The PDK used here is IHP SG13G2 with a modified .lib file: the timing, capacitance and power values were changed, while the .lef, .gds and wire RC files are unchanged. All results below are for the modified .lib, and differ from what the original PDK gives.

`config.mk`:
```
export PLATFORM = ihp-sg13g2
export DESIGN_NAME = pipeline_stage_skid
export DESIGN_NICKNAME = d
export VERILOG_FILES = /design/src/rtl/pipeline_stage_skid.sv
export SDC_FILE = /design/constraint.sdc
export NUM_CORES = 1
export LEC_CHECK = 0
export BUFFER_PORTS_ARGS = -buffer_cell sg13g2_buf_2
export CORE_AREA = 18 18 167 170
export CTS_CLUSTER_SIZE = 7
export DETAILED_ROUTE_END_ITERATION = 8
export DIE_AREA = 0 0 185 188
export GPL_ROUTABILITY_DRIVEN = 0
export HOLD_SLACK_MARGIN = 0.03
export LIB_FILES = /design/modified/sg13g2_stdcell_typ_1p20V_25C.lib
export PLACE_DENSITY = 0.9
export SYNTH_ARGS = -nofsm -noshare
export SYNTH_HDL_FRONTEND = slang
export SYNTH_SLANG_ARGS = --single-unit
```
`constraint.sdc`:
```
create_clock -name clk -period 2.5 [get_ports clk]
set_clock_uncertainty 0.15 [all_clocks]
set_input_delay 0.25 -clock clk [delete_from_list [all_inputs] [get_ports clk]]
set_output_delay 0.25 -clock clk [all_outputs]
set_load 0.05 [all_outputs]
```
`src/rtl/pipeline_stage_skid.sv`:
```
// Decode-to-execute pipeline register with a 2-entry skid buffer and a registered in_ready.
// Control is zeroed on bubbles; saturating bubble/stall counters.
module pipeline_stage_skid #(
  parameter int DATA_W = 8,
  parameter int RA_W   = 2,
  parameter int CTRL_W = 13,
  parameter int CNT_W  = 16
) (
  input  logic              clk,
  input  logic              rst,
  input  logic              flush,
  input  logic              in_valid,
  output logic              in_ready,
  input  logic [DATA_W-1:0] in_a,
  input  logic [DATA_W-1:0] in_b,
  input  logic [DATA_W-1:0] in_pc2,
  input  logic [RA_W-1:0]   in_ra,
  input  logic [DATA_W-1:0] in_ea,
  input  logic [CTRL_W-1:0] in_ctrl,
  output logic              out_valid,
  input  logic              out_ready,
  output logic [DATA_W-1:0] out_a,
  output logic [DATA_W-1:0] out_b,
  output logic [DATA_W-1:0] out_pc2,
  output logic [DATA_W-1:0] out_ea,
  output logic [RA_W-1:0]   out_ra,
  output logic [CTRL_W-1:0] out_ctrl,
  output logic [CNT_W-1:0]  bubble_cnt,
  output logic [CNT_W-1:0]  stall_cnt
);

  localparam int BW = 4*DATA_W + RA_W + CTRL_W;

  typedef enum logic [1:0] {EMPTY, ONE, FULL} state_t;

  state_t          state_q, state_d;
  logic [BW-1:0]   main_q, main_d;
  logic [BW-1:0]   skid_q, skid_d;
  logic [BW-1:0]   in_bundle;
  logic [CNT_W-1:0] bubble_q, bubble_d;
  logic [CNT_W-1:0] stall_q, stall_d;
  logic            in_fire, out_fire;

  assign in_bundle = {in_ctrl, in_ea, in_ra, in_pc2, in_b, in_a};

  assign in_ready  = (state_q != FULL) & ~rst;
  assign out_valid = (state_q != EMPTY);
  assign in_fire   = in_valid & in_ready;
  assign out_fire  = out_valid & out_ready;

  always_comb begin
    state_d  = state_q;
    main_d   = main_q;
    skid_d   = skid_q;
    bubble_d = bubble_q;
    stall_d  = stall_q;

    case (state_q)
      EMPTY: begin
        if (in_fire) begin
          state_d = ONE;
          main_d  = in_bundle;
        end
      end
      ONE: begin
        if (in_fire && out_fire) begin
          main_d = in_bundle;
        end else if (in_fire) begin
          state_d = FULL;
          skid_d  = in_bundle;
        end else if (out_fire) begin
          state_d = EMPTY;
        end
      end
      FULL: begin
        if (out_fire) begin
          state_d = ONE;
          main_d  = skid_q;
        end
      end
      default: state_d = EMPTY;
    endcase

    // Flush drops entries but leaves the data registers untouched; only ctrl is gated.
    if (flush) begin
      state_d = EMPTY;
      main_d  = main_q;
      skid_d  = skid_q;
    end

    if (!out_valid && (bubble_q != '1)) bubble_d = bubble_q + CNT_W'(1);
    if (out_valid && !out_ready && (stall_q != '1)) stall_d = stall_q + CNT_W'(1);

    if (rst) begin
      state_d  = EMPTY;
      main_d   = '0;
      skid_d   = '0;
      bubble_d = '0;
      stall_d  = '0;
    end
  end

  always_ff @(posedge clk) begin
    state_q  <= state_d;
    main_q   <= main_d;
    skid_q   <= skid_d;
    bubble_q <= bubble_d;
    stall_q  <= stall_d;
  end

  assign out_a      = main_q[DATA_W-1:0];
  assign out_b      = main_q[2*DATA_W-1:DATA_W];
  assign out_pc2    = main_q[3*DATA_W-1:2*DATA_W];
  assign out_ra     = main_q[3*DATA_W+RA_W-1:3*DATA_W];
  assign out_ea     = main_q[4*DATA_W+RA_W-1:3*DATA_W+RA_W];
  assign out_ctrl   = out_valid ? main_q[BW-1:4*DATA_W+RA_W] : '0;
  assign bubble_cnt = bubble_q;
  assign stall_cnt  = stall_q;

endmodule

```
`ihp-sg13g2_excerpts/config.mk`:
```
# Some lines of ihp-sg13g2/config.mk
# The design's config.mk overrides what is set with ?=.
export DONT_USE_CELLS += \
sg13g2_lgcp_1 \
sg13g2_sighold \
sg13g2_slgcp_1 \
sg13g2_dfrbp_2
export IO_PLACER_V ?= Metal2
export IO_PLACER_H ?= Metal3
export MIN_ROUTING_LAYER    ?= Metal2
export MAX_ROUTING_LAYER    ?= Metal5
```
`ihp-sg13g2_excerpts/tech.lef`:
```
# Some lines of ihp-sg13g2/lef/sg13g2_tech.lef
LAYER Metal1
  TYPE ROUTING ;
  DIRECTION HORIZONTAL ;
  PITCH 0.42 ;
  WIDTH 0.16 ;
END Metal1
LAYER Metal2
  TYPE ROUTING ;
  DIRECTION VERTICAL ;
  PITCH 0.48 ;
  WIDTH 0.20 ;
END Metal2
LAYER Metal3
  TYPE ROUTING ;
  DIRECTION HORIZONTAL ;
  PITCH 0.42 ;
  WIDTH 0.20 ;
END Metal3
LAYER Metal4
  TYPE ROUTING ;
  DIRECTION VERTICAL ;
  PITCH 0.48 ;
  WIDTH 0.20 ;
END Metal4
LAYER Metal5
  TYPE ROUTING ;
  DIRECTION HORIZONTAL ;
  PITCH 0.42 ;
  WIDTH 0.20 ;
END Metal5
# Some lines of ihp-sg13g2/lef/sg13g2_stdcell.lef
SITE CoreSite
  CLASS CORE ;
  SIZE 0.48 BY 3.78 ;
END CoreSite
```
`ihp-sg13g2_excerpts/setRC.tcl`:
```
# Some lines of ihp-sg13g2/setRC.tcl
# Resistance in kohm and capacitance in pF, per um of wire. Final timing uses extracted values instead.
set_layer_rc -layer Metal2 -resistance 2.53519E-03 -capacitance 1.69121E-04
set_layer_rc -layer Metal3 -resistance 1.54329E-03 -capacitance 1.82832E-04
set_layer_rc -layer Metal4 -resistance 6.31424E-04 -capacitance 1.66454E-04
set_layer_rc -layer Metal5 -resistance 6.84051E-04 -capacitance 8.57431E-05
set_wire_rc -signal -resistance 2.07259E-03 -capacitance 1.73072E-04
set_wire_rc -clock -resistance 2.48603E-03 -capacitance 1.44812E-04
```
`ihp-sg13g2_excerpts/modified/cells.lib`:
```
/* Modified .lib (not the original IHP SG13G2 values) */
/* An excerpt, not the whole library; the values are the modified ones that the flow read. Cells:
   for some kinds of gate, the type with the most instances after synthesis of run 1. Some cells of
   the worst setup path after layout of run 1 are included. Some of that path's arcs have their
   delay table, with only the index points near the path's slews and loads. The other tables are
   samples, cut to their first index points. Other cells, attributes and tables are omitted. */
/* /design/modified/sg13g2_stdcell_typ_1p20V_25C.lib (modified) */
library (sg13g2_stdcell_typ_1p20V_25C) {
  delay_model : table_lookup;
  capacitive_load_unit (1,pf);
  leakage_power_unit : "1pW";
  time_unit : "1ns";
  voltage_unit : "1V";
  nom_voltage : 1.2;
  power_lut_template (POWER_7x7ds1) {
    variable_1 : input_transition_time;
    variable_2 : total_output_net_capacitance;
  }
  lu_table_template (TIMING_DELAY_7x7ds1) {
    variable_1 : input_net_transition;
    variable_2 : total_output_net_capacitance;
  }
  power_lut_template (passive_POWER_7x1ds1) {
    variable_1 : input_transition_time;
  }
  cell (sg13g2_a21oi_1) {
    area : 9.072;
    cell_leakage_power : 100.74;
    pin (Y) {
      direction : "output";
      function : "!((A1*A2)+B1)";
      max_capacitance : 0.3;
      timing () {
        related_pin : "A1";
        timing_sense : negative_unate;
        timing_type : combinational;
        cell_rise (TIMING_DELAY_7x7ds1) {
          index_1 ("0.0186, 0.0966");
          index_2 ("0.001, 0.0234");
          values ( \
            "0.0713035, 0.271629", \
            "0.110425, 0.320966" \
          );
        }
      }
    }
    pin (A1) {
      direction : "input";
      capacitance : 0.00331531;
      rise_capacitance : 0.00328451;
      fall_capacitance : 0.00334611;
    }
    pin (A2) {
      direction : "input";
      capacitance : 0.00335444;
      rise_capacitance : 0.0034054;
      fall_capacitance : 0.00330348;
    }
    pin (B1) {
      direction : "input";
      capacitance : 0.00316612;
      rise_capacitance : 0.00324368;
      fall_capacitance : 0.00308857;
    }
  }
  cell (sg13g2_and4_1) {
    area : 14.5152;
    cell_leakage_power : 183.81;
    pin (X) {
      direction : "output";
      function : "(A*B*C*D)";
      max_capacitance : 0.3;
      timing () {
        related_pin : "A";
        timing_sense : positive_unate;
        timing_type : combinational;
        cell_rise (TIMING_DELAY_7x7ds1) {
          index_1 ("0.0186, 0.0966, 0.174");
          index_2 ("0.001, 0.0234, 0.039");
          values ( \
            "0.210499, 0.363803, 0.448103", \
            "0.266141, 0.420714, 0.504865", \
            "0.311586, 0.467856, 0.552567" \
          );
        }
      }
    }
    pin (A) {
      direction : "input";
      capacitance : 0.00236977;
      rise_capacitance : 0.0023564;
      fall_capacitance : 0.00238314;
    }
    pin (B) {
      direction : "input";
      capacitance : 0.00249579;
      rise_capacitance : 0.00253026;
      fall_capacitance : 0.00246131;
    }
    pin (C) {
      direction : "input";
      capacitance : 0.00249119;
      rise_capacitance : 0.00253497;
      fall_capacitance : 0.00244741;
    }
    pin (D) {
      direction : "input";
      capacitance : 0.00249915;
      rise_capacitance : 0.00255237;
      fall_capacitance : 0.00244592;
    }
  }
  cell (sg13g2_buf_1) {
    area : 7.2576;
    cell_leakage_power : 145.618;
    pin (X) {
      direction : "output";
      function : "A";
      max_capacitance : 0.3;
    }
    pin (A) {
      direction : "input";
      capacitance : 0.00339508;
      rise_capacitance : 0.0034391;
      fall_capacitance : 0.00335108;
    }
  }
  cell (sg13g2_buf_2) {
    area : 9.072;
    pin (X) {
      direction : "output";
      function : "A";
      max_capacitance : 0.6;
      timing () {
        related_pin : "A";
        timing_sense : positive_unate;
        timing_type : combinational;
        cell_fall (TIMING_DELAY_7x7ds1) {
          index_1 ("0.0966, 0.174");
          index_2 ("0.0468, 0.078");
          values ( \
            "0.209795, 0.255937", \
            "0.243538, 0.289881" \
          );
        }
      }
    }
    pin (A) {
      direction : "input";
      capacitance : 0.00392889;
      rise_capacitance : 0.0039945;
      fall_capacitance : 0.00386328;
    }
  }
  cell (sg13g2_dfrbpq_1) {
    area : 48.9888;
    cell_leakage_power : 469.675;
    pin (Q) {
      direction : "output";
      function : "IQ";
      max_capacitance : 0.3;
      timing () {
        related_pin : "CLK";
        timing_sense : non_unate;
        timing_type : rising_edge;
        cell_fall (TIMING_DELAY_7x7ds1) {
          index_1 ("0.0186, 0.0966");
          index_2 ("0.0234, 0.039");
          values ( \
            "0.232121, 0.270541", \
            "0.274007, 0.312579" \
          );
        }
      }
    }
    pin (CLK) {
      direction : "input";
      capacitance : 0.00351749;
      rise_capacitance : 0.00377107;
      fall_capacitance : 0.00322165;
      internal_power () {
        rise_power (passive_POWER_7x1ds1) {
          index_1 ("0.0186, 0.0966");
          values ( \
            "0.0114887, 0.0110869" \
          );
        }
      }
    }
    pin (D) {
      direction : "input";
      capacitance : 0.00180292;
      rise_capacitance : 0.0017901;
      fall_capacitance : 0.00181574;
    }
    pin (RESET_B) {
      direction : "input";
      capacitance : 0.00646006;
      rise_capacitance : 0.00647267;
      fall_capacitance : 0.00644954;
    }
    ff (IQ,IQN) {
      clear : "RESET_B'";
      clocked_on : "CLK";
      next_state : "D";
    }
  }
  cell (sg13g2_inv_1) {
    area : 5.4432;
    cell_leakage_power : 93.8748;
    pin (Y) {
      direction : "output";
      function : "!(A)";
      max_capacitance : 0.3;
      timing () {
        related_pin : "A";
        timing_sense : negative_unate;
        timing_type : combinational;
        cell_rise (TIMING_DELAY_7x7ds1) {
          index_1 ("0.0186, 0.0966, 0.174");
          index_2 ("0.001, 0.0234, 0.039");
          values ( \
            "0.0324922, 0.134137, 0.202456", \
            "0.0629368, 0.201259, 0.2723", \
            "0.0781457, 0.254427, 0.333754" \
          );
        }
      }
    }
    pin (A) {
      direction : "input";
      capacitance : 0.00298215;
      rise_capacitance : 0.00303597;
      fall_capacitance : 0.00292834;
    }
  }
  cell (sg13g2_mux2_1) {
    area : 18.144;
    cell_leakage_power : 394.142;
    pin (X) {
      direction : "output";
      function : "(!S*A0)+(S*A1)";
      max_capacitance : 0.3;
      timing () {
        related_pin : "A0";
        timing_sense : positive_unate;
        timing_type : combinational;
        cell_rise (TIMING_DELAY_7x7ds1) {
          index_1 ("0.0186, 0.0966, 0.174");
          index_2 ("0.001, 0.0234, 0.039");
          values ( \
            "0.146193, 0.276873, 0.359014", \
            "0.21191, 0.343205, 0.425525", \
            "0.256629, 0.389577, 0.472162" \
          );
        }
      }
      internal_power () {
        related_pin : "S";
        rise_power (POWER_7x7ds1) {
          index_1 ("0.0186, 0.0966");
          index_2 ("0.001, 0.0234");
          values ( \
            "0.0141598, 0.0147535", \
            "0.0140173, 0.0145809" \
          );
        }
      }
    }
    pin (A0) {
      direction : "input";
      capacitance : 0.00280836;
      rise_capacitance : 0.00285124;
      fall_capacitance : 0.00276546;
    }
    pin (A1) {
      direction : "input";
      capacitance : 0.00291346;
      rise_capacitance : 0.00295617;
      fall_capacitance : 0.00287074;
    }
    pin (S) {
      direction : "input";
      capacitance : 0.00510081;
      rise_capacitance : 0.00514756;
      fall_capacitance : 0.00505407;
    }
  }
  cell (sg13g2_nand2_1) {
    area : 7.2576;
    cell_leakage_power : 67.4338;
    pin (Y) {
      direction : "output";
      function : "!(A*B)";
      max_capacitance : 0.3;
      timing () {
        related_pin : "A";
        timing_sense : negative_unate;
        timing_type : combinational;
        cell_rise (TIMING_DELAY_7x7ds1) {
          index_1 ("0.0186, 0.0966, 0.174");
          index_2 ("0.001, 0.0234, 0.039");
          values ( \
            "0.0231724, 0.0885975, 0.132698", \
            "0.0445797, 0.132103, 0.177777", \
            "0.0552629, 0.166574, 0.217703" \
          );
        }
      }
      internal_power () {
        related_pin : "B";
        rise_power (POWER_7x7ds1) {
          index_1 ("0.0186, 0.0966, 0.174");
          index_2 ("0.001, 0.0234, 0.039");
          values ( \
            "0.00184142, 0.0019807, 0.0019574", \
            "0.00169741, 0.0018522, 0.0018571", \
            "0.00180724, 0.00179398, 0.00182901" \
          );
        }
      }
    }
    pin (A) {
      direction : "input";
      capacitance : 0.00430004;
      rise_capacitance : 0.00436218;
      fall_capacitance : 0.00423789;
    }
    pin (B) {
      direction : "input";
      capacitance : 0.0044374;
      rise_capacitance : 0.00461308;
      fall_capacitance : 0.0042617;
    }
  }
  cell (sg13g2_nor2_1) {
    area : 7.2576;
    cell_leakage_power : 81.265;
    pin (Y) {
      direction : "output";
      function : "!(A+B)";
      max_capacitance : 0.3;
      timing () {
        related_pin : "B";
        timing_sense : negative_unate;
        timing_type : combinational;
        cell_fall (TIMING_DELAY_7x7ds1) {
          index_1 ("0.3294, 0.6408, 1.263");
          index_2 ("0.001, 0.0234");
          values ( \
            "0.0702466, 0.20967", \
            "0.0890702, 0.286401", \
            "0.1112, 0.392094" \
          );
        }
      }
    }
    pin (A) {
      direction : "input";
      capacitance : 0.00407451;
      rise_capacitance : 0.00403632;
      fall_capacitance : 0.0041127;
    }
    pin (B) {
      direction : "input";
      capacitance : 0.00391154;
      rise_capacitance : 0.00401031;
      fall_capacitance : 0.00381276;
    }
  }
  cell (sg13g2_nor2_2) {
    area : 10.8864;
    pin (Y) {
      direction : "output";
      function : "!(A+B)";
      max_capacitance : 0.3;
      timing () {
        related_pin : "A";
        timing_sense : negative_unate;
        timing_type : combinational;
        cell_rise (TIMING_DELAY_7x7ds1) {
          index_1 ("0.0186, 0.0966, 0.174, 0.3294");
          index_2 ("0.039, 0.0648, 0.108");
          values ( \
            "0.154591, 0.230766, 0.358086", \
            "0.186712, 0.263318, 0.391034", \
            "0.213767, 0.291897, 0.419946", \
            "0.259756, 0.344778, 0.477767" \
          );
        }
      }
    }
    pin (A) {
      direction : "input";
      capacitance : 0.00777645;
      rise_capacitance : 0.00771518;
      fall_capacitance : 0.00783771;
    }
    pin (B) {
      direction : "input";
      capacitance : 0.00750979;
      rise_capacitance : 0.0077065;
      fall_capacitance : 0.00731306;
    }
  }
  cell (sg13g2_o21ai_1) {
    area : 9.072;
    cell_leakage_power : 106.378;
    pin (Y) {
      direction : "output";
      function : "!((A1+A2)*B1)";
      max_capacitance : 0.3;
      timing () {
        related_pin : "A1";
        timing_sense : negative_unate;
        timing_type : combinational;
        cell_rise (TIMING_DELAY_7x7ds1) {
          index_1 ("0.0186, 0.0966");
          index_2 ("0.001, 0.0234");
          values ( \
            "0.0915729, 0.306369", \
            "0.130627, 0.350764" \
          );
        }
      }
    }
    pin (A1) {
      direction : "input";
      capacitance : 0.00438302;
      rise_capacitance : 0.00450343;
      fall_capacitance : 0.0042626;
    }
    pin (A2) {
      direction : "input";
      capacitance : 0.00434278;
      rise_capacitance : 0.0045858;
      fall_capacitance : 0.00409976;
    }
    pin (B1) {
      direction : "input";
      capacitance : 0.00417252;
      rise_capacitance : 0.00428951;
      fall_capacitance : 0.00405553;
    }
  }
  cell (sg13g2_or4_1) {
    area : 14.5152;
    cell_leakage_power : 172.512;
    pin (X) {
      direction : "output";
      function : "(A+B+C+D)";
      max_capacitance : 0.3;
      timing () {
        related_pin : "A";
        timing_sense : positive_unate;
        timing_type : combinational;
        cell_rise (TIMING_DELAY_7x7ds1) {
          index_1 ("0.0186, 0.0966");
          index_2 ("0.001, 0.0234, 0.039");
          values ( \
            "0.085113, 0.172861, 0.228534", \
            "0.139394, 0.226949, 0.282641" \
          );
        }
      }
    }
    pin (A) {
      direction : "input";
      capacitance : 0.00274312;
      rise_capacitance : 0.00275708;
      fall_capacitance : 0.00272916;
    }
    pin (B) {
      direction : "input";
      capacitance : 0.00264698;
      rise_capacitance : 0.00268419;
      fall_capacitance : 0.00260978;
    }
    pin (C) {
      direction : "input";
      capacitance : 0.00261225;
      rise_capacitance : 0.00266629;
      fall_capacitance : 0.00255823;
    }
    pin (D) {
      direction : "input";
      capacitance : 0.00252523;
      rise_capacitance : 0.00263576;
      fall_capacitance : 0.00241469;
    }
  }
  cell (sg13g2_tiehi) {
    area : 7.2576;
    cell_leakage_power : 74.9053;
    pin (L_HI) {
      direction : "output";
      function : "1";
    }
  }
  cell (sg13g2_xnor2_1) {
    area : 14.5152;
    cell_leakage_power : 229.825;
    pin (Y) {
      direction : "output";
      function : "!(A^B)";
      max_capacitance : 0.3;
      timing () {
        related_pin : "A";
        timing_sense : non_unate;
        timing_type : combinational;
        cell_rise (TIMING_DELAY_7x7ds1) {
          index_1 ("0.0186, 0.0966");
          index_2 ("0.001, 0.0234");
          values ( \
            "0.0756106, 0.259117", \
            "0.113894, 0.30383" \
          );
        }
      }
    }
    pin (A) {
      direction : "input";
      capacitance : 0.00787051;
      rise_capacitance : 0.00791697;
      fall_capacitance : 0.00782404;
    }
    pin (B) {
      direction : "input";
      capacitance : 0.00712363;
      rise_capacitance : 0.00715345;
      fall_capacitance : 0.00709381;
    }
  }
}
```
# results with the modified .lib
**The excerpt's cells in the synthesized netlist of run 1**

Cells by type:

| cell | count | area of all instances (um^2) |
|---|---|---|
| dfrbpq_1 | 128 | 6270.6 |
| nand2_1 | 109 | 791.1 |
| nor2_1 | 86 | 624.2 |
| inv_1 | 66 | 359.3 |
| a21oi_1 | 63 | 571.5 |
| mux2_1 | 60 | 1088.6 |
| buf_1 | 58 | 420.9 |
| buf_2 | 21 | 190.5 |
| o21ai_1 | 8 | 72.6 |
| and4_1 | 3 | 43.5 |
| or4_1 | 3 | 43.5 |
| xnor2_1 | 1 | 14.5 |
| nor2_2 | 1 | 10.9 |
| tiehi | 1 | 7.3 |
| other types (22) | 140 | 1899.6 |
| total | 748 | 12408.6 |

**Worst setup path after layout of run 1, arc by arc**

With extracted wires. A load is pins plus wire; the timer also models wire resistance, so a delay can differ from the table's value at that load.

- Path type: reg-to-output
- Clock arrival at the launching flip-flop: 0.5944 ns

Arc by arc:

| cell | arc | edges | wire delay to the input (ns) | input transition (ns) | fanout | load capacitance (pF) | arc delay (ns) | output arrival (ns) |
|---|---|---|---|---|---|---|---|---|
| dfrbpq_1 | CLK to Q | rise to fall | 0.0000 | 0.0314 | 5 | 0.0270 | 0.2478 | 0.8422 |
| nor2_2 | A to Y | fall to rise | 0.0002 | 0.0982 | 8 | 0.0505 | 0.2211 | 1.0634 |
| buf_1 | A to X | rise to rise | 0.0004 | 0.2258 | 8 | 0.0607 | 0.3731 | 1.4370 |
| nor2_1 | B to Y | rise to fall | 0.0016 | 0.3296 | 1 | 0.0174 | 0.1722 | 1.6108 |
| buf_2 | A to X | fall to fall | 0.0005 | 0.1331 | 1 | 0.0538 | 0.2353 | 1.8466 |

- Arrival time: 1.8476 ns
- Data required time: 2.1000 ns
- Setup slack: 0.2524 ns

# results with the modified .lib
==> results of run 1 <==
## tightest hold or removal path, delay by kind of cell
kind          cells  cell delay [ps]
simple gates      1               90
buf+inv           2              310
mux               1              190
## power breakdown
part / internal (mW) / switching, mW
clock network: 1.89 / 0.987
registers: 2.96 / 0.0248
logic: 0.181 / 0.281
## synth_stat cells, drive strengths merged
cell type	number	share of area [%]
a21o	1	0.10
a21oi	64	4.7
a221oi	51	6.0
a22oi	1	0.087
and2	3	0.22
and3	3	0.31
and4	3	0.35
buf	91	7.6
dfrbpq	128	51
inv	67	3.0
mux2	60	8.8
nand2	109	6.4
nand2b	3	0.26
nand3	9	0.66
nand3b	1	0.10
nand4	11	0.97
nor2	87	5.1
nor2b	9	0.66
nor3	22	1.7
nor4	9	1.1
o21ai	8	0.58
or2	1	0.073
or3	2	0.20
or4	3	0.35
tiehi	1	0.058
xnor2	1	0.12
## registers in the layout, summed over array words and instances (netlist names)
| signal | count |
|---|---|
| state_q | 2 |
| bubble_cnt | 16 |
| main_q | 47 |
| stall_cnt | 16 |
| skid_q | 47 |
## cell type report
class / instances / area (um2) / share of cell area [%]
clock buffers: 49 / 1504 / 9.124
inverters: 67 / 366.5 / 2.223
multi-input cells: 461 / 4823 / 29.25
flip-flops and latches: 128 / 6271 / 38.04
tie cells: 128 / 929.0 / 5.635
repair buffers: 257 / 2593 / 15.73
## metal layers
metal   global-route usage, %  up-vias  part of all wire (%)
Metal3                  14.83      319                    38
Metal1                      -     3177                     -
Metal2                  29.49     2927                    54
Metal4                  1.395        2                   7.9
Metal5                      0        -                  0.11
## layout by cell type (no fill, tap or decap), drive strengths merged, types with 8 or more instances in the layout
cell type    Yosys  routed
buf             91     254
dfrbpq         128     128
tiehi            1     128
nand2          109     109
nor2            87      87
inv             67      67
a21oi           64      64
mux2            60      60
dlygate4sd3      0      52
a221oi          51      51
nor3            22      22
nand4           11      11
nand3            9       9
nor2b            9       9
nor4             9       9
o21ai            8       8
## how the worst min path moves through the flow
stage | end | from | depth (start not counted)
2_1_floorplan | skid_q[0] | skid_q[0] | 2
3_5_place_dp | skid_q[3] | skid_q[3] | 2
3_3_place_gp | skid_q[44] | skid_q[44] | 2
5_1_grt | bubble_cnt[12] | rst | 4
6_report | bubble_cnt[12] | rst | 4
4_1_cts | bubble_cnt[12] | rst | 4
## kinds of logic (layout without fill, tap and decap cells)
group           Yosys count  count (layout)
xor+xnor                  1               1
simple gates            275             275
mux                      60              60
other cells               1             128
compound gates          125             125
buf+inv                 158             373
flops                   128             128
## per-stage QoR
step,setup slack (ps),cell area (um2)
finish,252.4,16490
global placement,462.2,14130
CTS,218.7,16490
floorplan,510.8,13330
global route,88.90,16490
detailed placement,384.7,14130
## timing repair
action | 4_1_cts | 5_1_grt
hold endpoints to repair | 76 | 0
setup endpoints to repair | 0 | 0
hold buffers | 52 | 0
==> metrics.md, run 1 <==
| Metric | Value |
|---|---|
| Result of the run | `finished with violations` |
| Failing checks | `fanout limit` |
| Main combinational cell family by area after synthesis | `simple AND/OR/NAND/NOR gates` |
| Reg2Reg Depth | `6` |
| ANT nets after route | `0` |
| Startpoint class of the critical path | `register` |
| Crit path max fanout | `8` |
| GRT overflow | `0` |
| P&R area growth vs syn | `32.86%` |
| Vias in the first global route | `6426` |
| Metal3 wire len | `between 10 and 15 mm` |
| Simple-gate share of the synthesized area | `a little under a fifth` |
| Die area | `0.03478 mm2` |
| PortBufs | `132` |
| XOR/XNOR Fraction of Synth Area | `0.1170%` |
| Beginning of the critical path | `state_q[0]` |
| Mux contribution to synthesized area | `8.773%` |
| # IOs | `133` |
| Rows | `39` |
| Mapped Area | `0.01241 mm2` |
| CP max stage delay | `370 ps` |
| Die Span Y | `roughly 190 um` |
| Via count | `approximately 6400` |
| Fillers | `about 920` |
| CTS tree | `built` |
| Final Cycle Share | `89.90%` |
| Number of inserted diodes | `0` |
| Setup CP Type | `reg2out` |
| Slew margin rel. | `79.19%` |
| Max-fanout violation count | `1` |
| Width of the chip | `185 um` |
| Crit-path cells | `nor2_2 > buf_1 > nor2_1 > buf_2` |
| CP endpoint | `out_ctrl[3]` |
| DP HPWL | `around 19 mm` |
| Final core utilization | `between 70% and 80%` |
| Leakage | `570.0 nW` |
| Compound-cell area share of the yosys netlist | `11.46%` |
| Non-filler instance count after layout | `between 1000 and 1500` |
| Core box area | `0.02187 mm2` |
| Post-synthesis instance total | `748` |
| Total length of routed wires | `28.37 mm` |
| Final setup vio count | `0` |
| Seq/Total Area, Yosys | `50.53%` |
| Post-layout nets | `1144` |
| Placed Instances | `slightly below 1000` |
| RSZ-0062 raised after global routing | `no` |
| Crit Reg-Reg Startpoint | `state_q[1]` |
| Synthesis Warnings | `1` |
| Share of cells above drive strength 1 | `18.07%` |
| Reg2Reg Setup Slack | `300 ps` |
| Worst path slowest cell | `buf_1` |
| Worst vdd ir | `7.288 mV` |
| H-tree lvl count | `5` |
| R2r endpoint | `main_q[19]` |
| Max Root-Sink Buffers | `3` |
| Yosys reg bits | `128` |
| # Taps | `0` |
| Vias per cell | `around 6` |
| Later-pin clock latency in the skew report | `600 ps` |
| Class of the worst hold path | `in2reg` |
| Hold_ws | `164.4 ps` |
| Highest Clock Rate | `between 400 and 500 MHz` |
| Family with the most delay on the worst path | `buffers and inverters` |
| Largest net degree at the start of global routing | `17` |
| DR WL/cell | `26.02 um` |
| Post-synthesis area per instance | `between 15 and 20 um2` |
| Cell variety after synth | `36` |
| Instance count on the critical path | `4` |
| Power per cell area | `383.4 mW/mm2` |
| Starting Density | `56.75%` |
| Global-route usage over all layers | `11.02%` |
| Metal4 WL | `2.232 mm` |
| Clk slew on worst S/H paths | `about 30 ps` |
| Drt drc | `0` |
| Resized cells post-CTS | `0` |
| Fin crit period | `around 2200 ps` |
| WP data required | `~2100 ps` |
| Crit path DAT | `1850 ps` |
| Clk sinks | `about 130` |
| Slew @ Worst Pin | `521.8 ps` |
| CTS Buf Count | `49` |
| First-pass GRT wire length | `44.30 mm` |
| TNS Setup | `0 ps` |
| Slew Viols, Final | `0` |
| Final Total Pwr | `6.320 mW` |
| Max cap viols | `0` |
| Initial DRC Count | `441` |
| # Post-CTS Setup Buffers | `0` |
| Initial antenna violation count | `1` |
| Root Buffer | `buf_8` |
| DRT Metal2 WL | `around 15 mm` |
| Final Hold Fails | `0` |
| Bufs and invs on worst path | `2` |
| Pre-antenna DRT Iters | `4` |
| CP endpoint kind | `output pin` |
Power figures use the tool's default switching activity.
==> run 2: changes to the inputs <==
==> config.mk (replaced) <==
export PLATFORM = ihp-sg13g2
export DESIGN_NAME = pipeline_stage_skid
export DESIGN_NICKNAME = d
export VERILOG_FILES = /design/src/rtl/pipeline_stage_skid.sv
export SDC_FILE = /design/constraint.sdc
export NUM_CORES = 1
export LEC_CHECK = 0
export CORE_AREA = 18 18 173 176
export CTS_CLUSTER_SIZE = 7
export DETAILED_ROUTE_END_ITERATION = 8
export DIE_AREA = 0 0 191 194
export DONT_BUFFER_PORTS = 1
export GPL_ROUTABILITY_DRIVEN = 0
export HOLD_SLACK_MARGIN = 0.03
export LIB_FILES = /design/modified/sg13g2_stdcell_typ_1p20V_25C.lib
export PLACE_DENSITY = 0.78
export SYNTH_ARGS = -nofsm -noshare
export SYNTH_HDL_FRONTEND = slang
export SYNTH_SLANG_ARGS = --single-unit
# results with the modified .lib
==> metrics.md, run 2 (synthesis gave the netlist of run 1 again) <==
| Metric | Value |
|---|---|
| First-pass GRT wire length | `44.39 mm` |
| Non-filler instance count after layout | `1065` |
| Vias per cell | `about 6.1` |
| Fin crit period | `2492 ps` |
| Placed Instances | `848` |
| Leakage | `approximately 720 nW` |
| Regs by FF count | `main_q x47, skid_q x47` |
| Final Cycle Share | `99.67%` |
| CP endpoint kind | `register` |
| Max Root-Sink Buffers | `3` |
| Total length of routed wires | `30.47 mm` |
| Pre-CTS setup slack | `197.7 ps` |
| Final instance area | `0.01714 mm2` |
| Initial DRC Count | `between 600 and 700` |
| # Taps | `0` |
| Drt drc | `0` |
| Die area | `0.03705 mm2` |
| Final setup vio count | `0` |
| Global-route usage over all layers | `approximately a tenth` |
| Number of inserted diodes | `0` |
| Via count | `6469` |
| Later-pin clock latency in the skew report | `620 ps` |
| Starting Density | `between 50% and 60%` |
| Highest Clock Rate | `401.3 MHz` |
| Final Total Pwr | `roughly 6.3 mW` |
| Crit path DAT | `2820 ps` |
| Initial antenna violation count | `0` |
| Share of cells above drive strength 1 | `8.169%` |
| Die Span Y | `slightly below 200 um` |
| Root Buffer | `buf_8` |
| H-tree lvl count | `5` |
| Clk sinks | `128` |
| Class of the worst hold path | `in2reg` |
| P&R area growth vs syn | `38.16%` |
| Startpoint class of the critical path | `register` |
| Final Hold Fails | `3` |
| Largest net degree at the start of global routing | `roughly 150` |
| Setup CP Type | `reg2reg` |
| Max cap viols | `0` |
| Slew Viols, Final | `0` |
| Result of the run | `finished with violations` |
| Max-fanout violation count | `3` |
| Crit path max fanout | `8` |
| Power per cell area | `367.2 mW/mm2` |
| RSZ-0062 raised after global routing | `yes` |
| Rows | `41` |
| Slew @ Worst Pin | `497.2 ps` |
| ANT nets after route | `0` |
| Clk slew on worst S/H paths | `around 30 ps` |
| Failing checks | `hold timing, fanout limit` |
| Pre-antenna DRT Iters | `5` |
| CTS Buf Count | `49` |
| TNS Setup | `0 ps` |
| Commonest non-fill, non-tap cell in the layout | `dlygate4sd3_1` |
| Worst vdd ir | `4.957 mV` |
| PortBufs | `0` |
| Placed Area | `0.01289 mm2` |
| WP data required | `2830 ps` |
| CTS tree | `built` |
| DR WL/cell | `28.61 um` |
| Slew margin rel. | `between 80 and 90%` |
| Setup ws final | `8.172 ps` |
| Most frequent cells in the layout | `dlygate4sd3_1, tiehi, dfrbpq_1, nand2_1, nor2_1` |
| # IOs | `133` |
| Core box area | `around 0.024 mm2` |
| Hold_ws | `-90.23 ps` |
| GRT overflow | `0` |
| Final core utilization | `71.57%` |
| DP HPWL | `16.86 mm` |
| Width of the chip | `191 um` |
| Vias in the first global route | `6225` |
| Post-layout nets | `approximately 1100` |
[run 2: path summary, 6_finish.rpt]
| kind | from | to | slack [ps] | cells past startpoint |
|---|---|---|---|---|
| worst max register to register | state_q[1] | main_q[15] | 8 | 7 |
| worst min register to register | skid_q[38] | skid_q[38] | 230 | 2 |
| worst max-delay path | state_q[1] | main_q[15] | 8 | 7 |
| worst min-delay path | rst | main_q[11] | -90 | 2 |
[run 2: worst max-delay path: stages, from the launching register on]
cell           delay (ps)
dfrbpq_1              260
nand2b_2              220
o21ai_1               250
a21oi_2               240
buf_1                 180
buf_2                 190
a221oi_1              270
dlygate4sd3_1         590
[run 2: cell type report]
cell class | count | area (um2)
inverters | 67 | 366.5
multi-input cells | 461 | 4843
flip-flops and latches | 128 | 6272
repair buffers | 232 | 3230
tie cells | 128 | 929.0
fillers | 974 | 6809
clock buffers | 49 | 1504
[run 2: routing by layer]
layer   part of all wire [%]  wire length (um)  up-vias  GRT usage (%)
Metal1                     -                 -     3128              -
Metal2                    54             16420     2994          29.08
Metal3                    39             11920      335          14.45
Metal4                   6.9              2102       12         0.6389
Metal5                 0.092                28        -              0
[run 2: power breakdown]
group          internal, mW  total [mW]  switching (mW)
Sequential             2.96        3.05          0.0922
Combinational         0.171       0.354           0.183
Clock                  1.89        2.89            1.00
[run 2: what timing repair did]
item	4_1_cts	5_1_grt
pin swaps	0	7
gates resized for setup	0	16
gates cloned	0	0
setup buffers	0	15
endpoints found under the setup margin	3	56
endpoints found under the hold margin	128	48
hold buffers	146	7
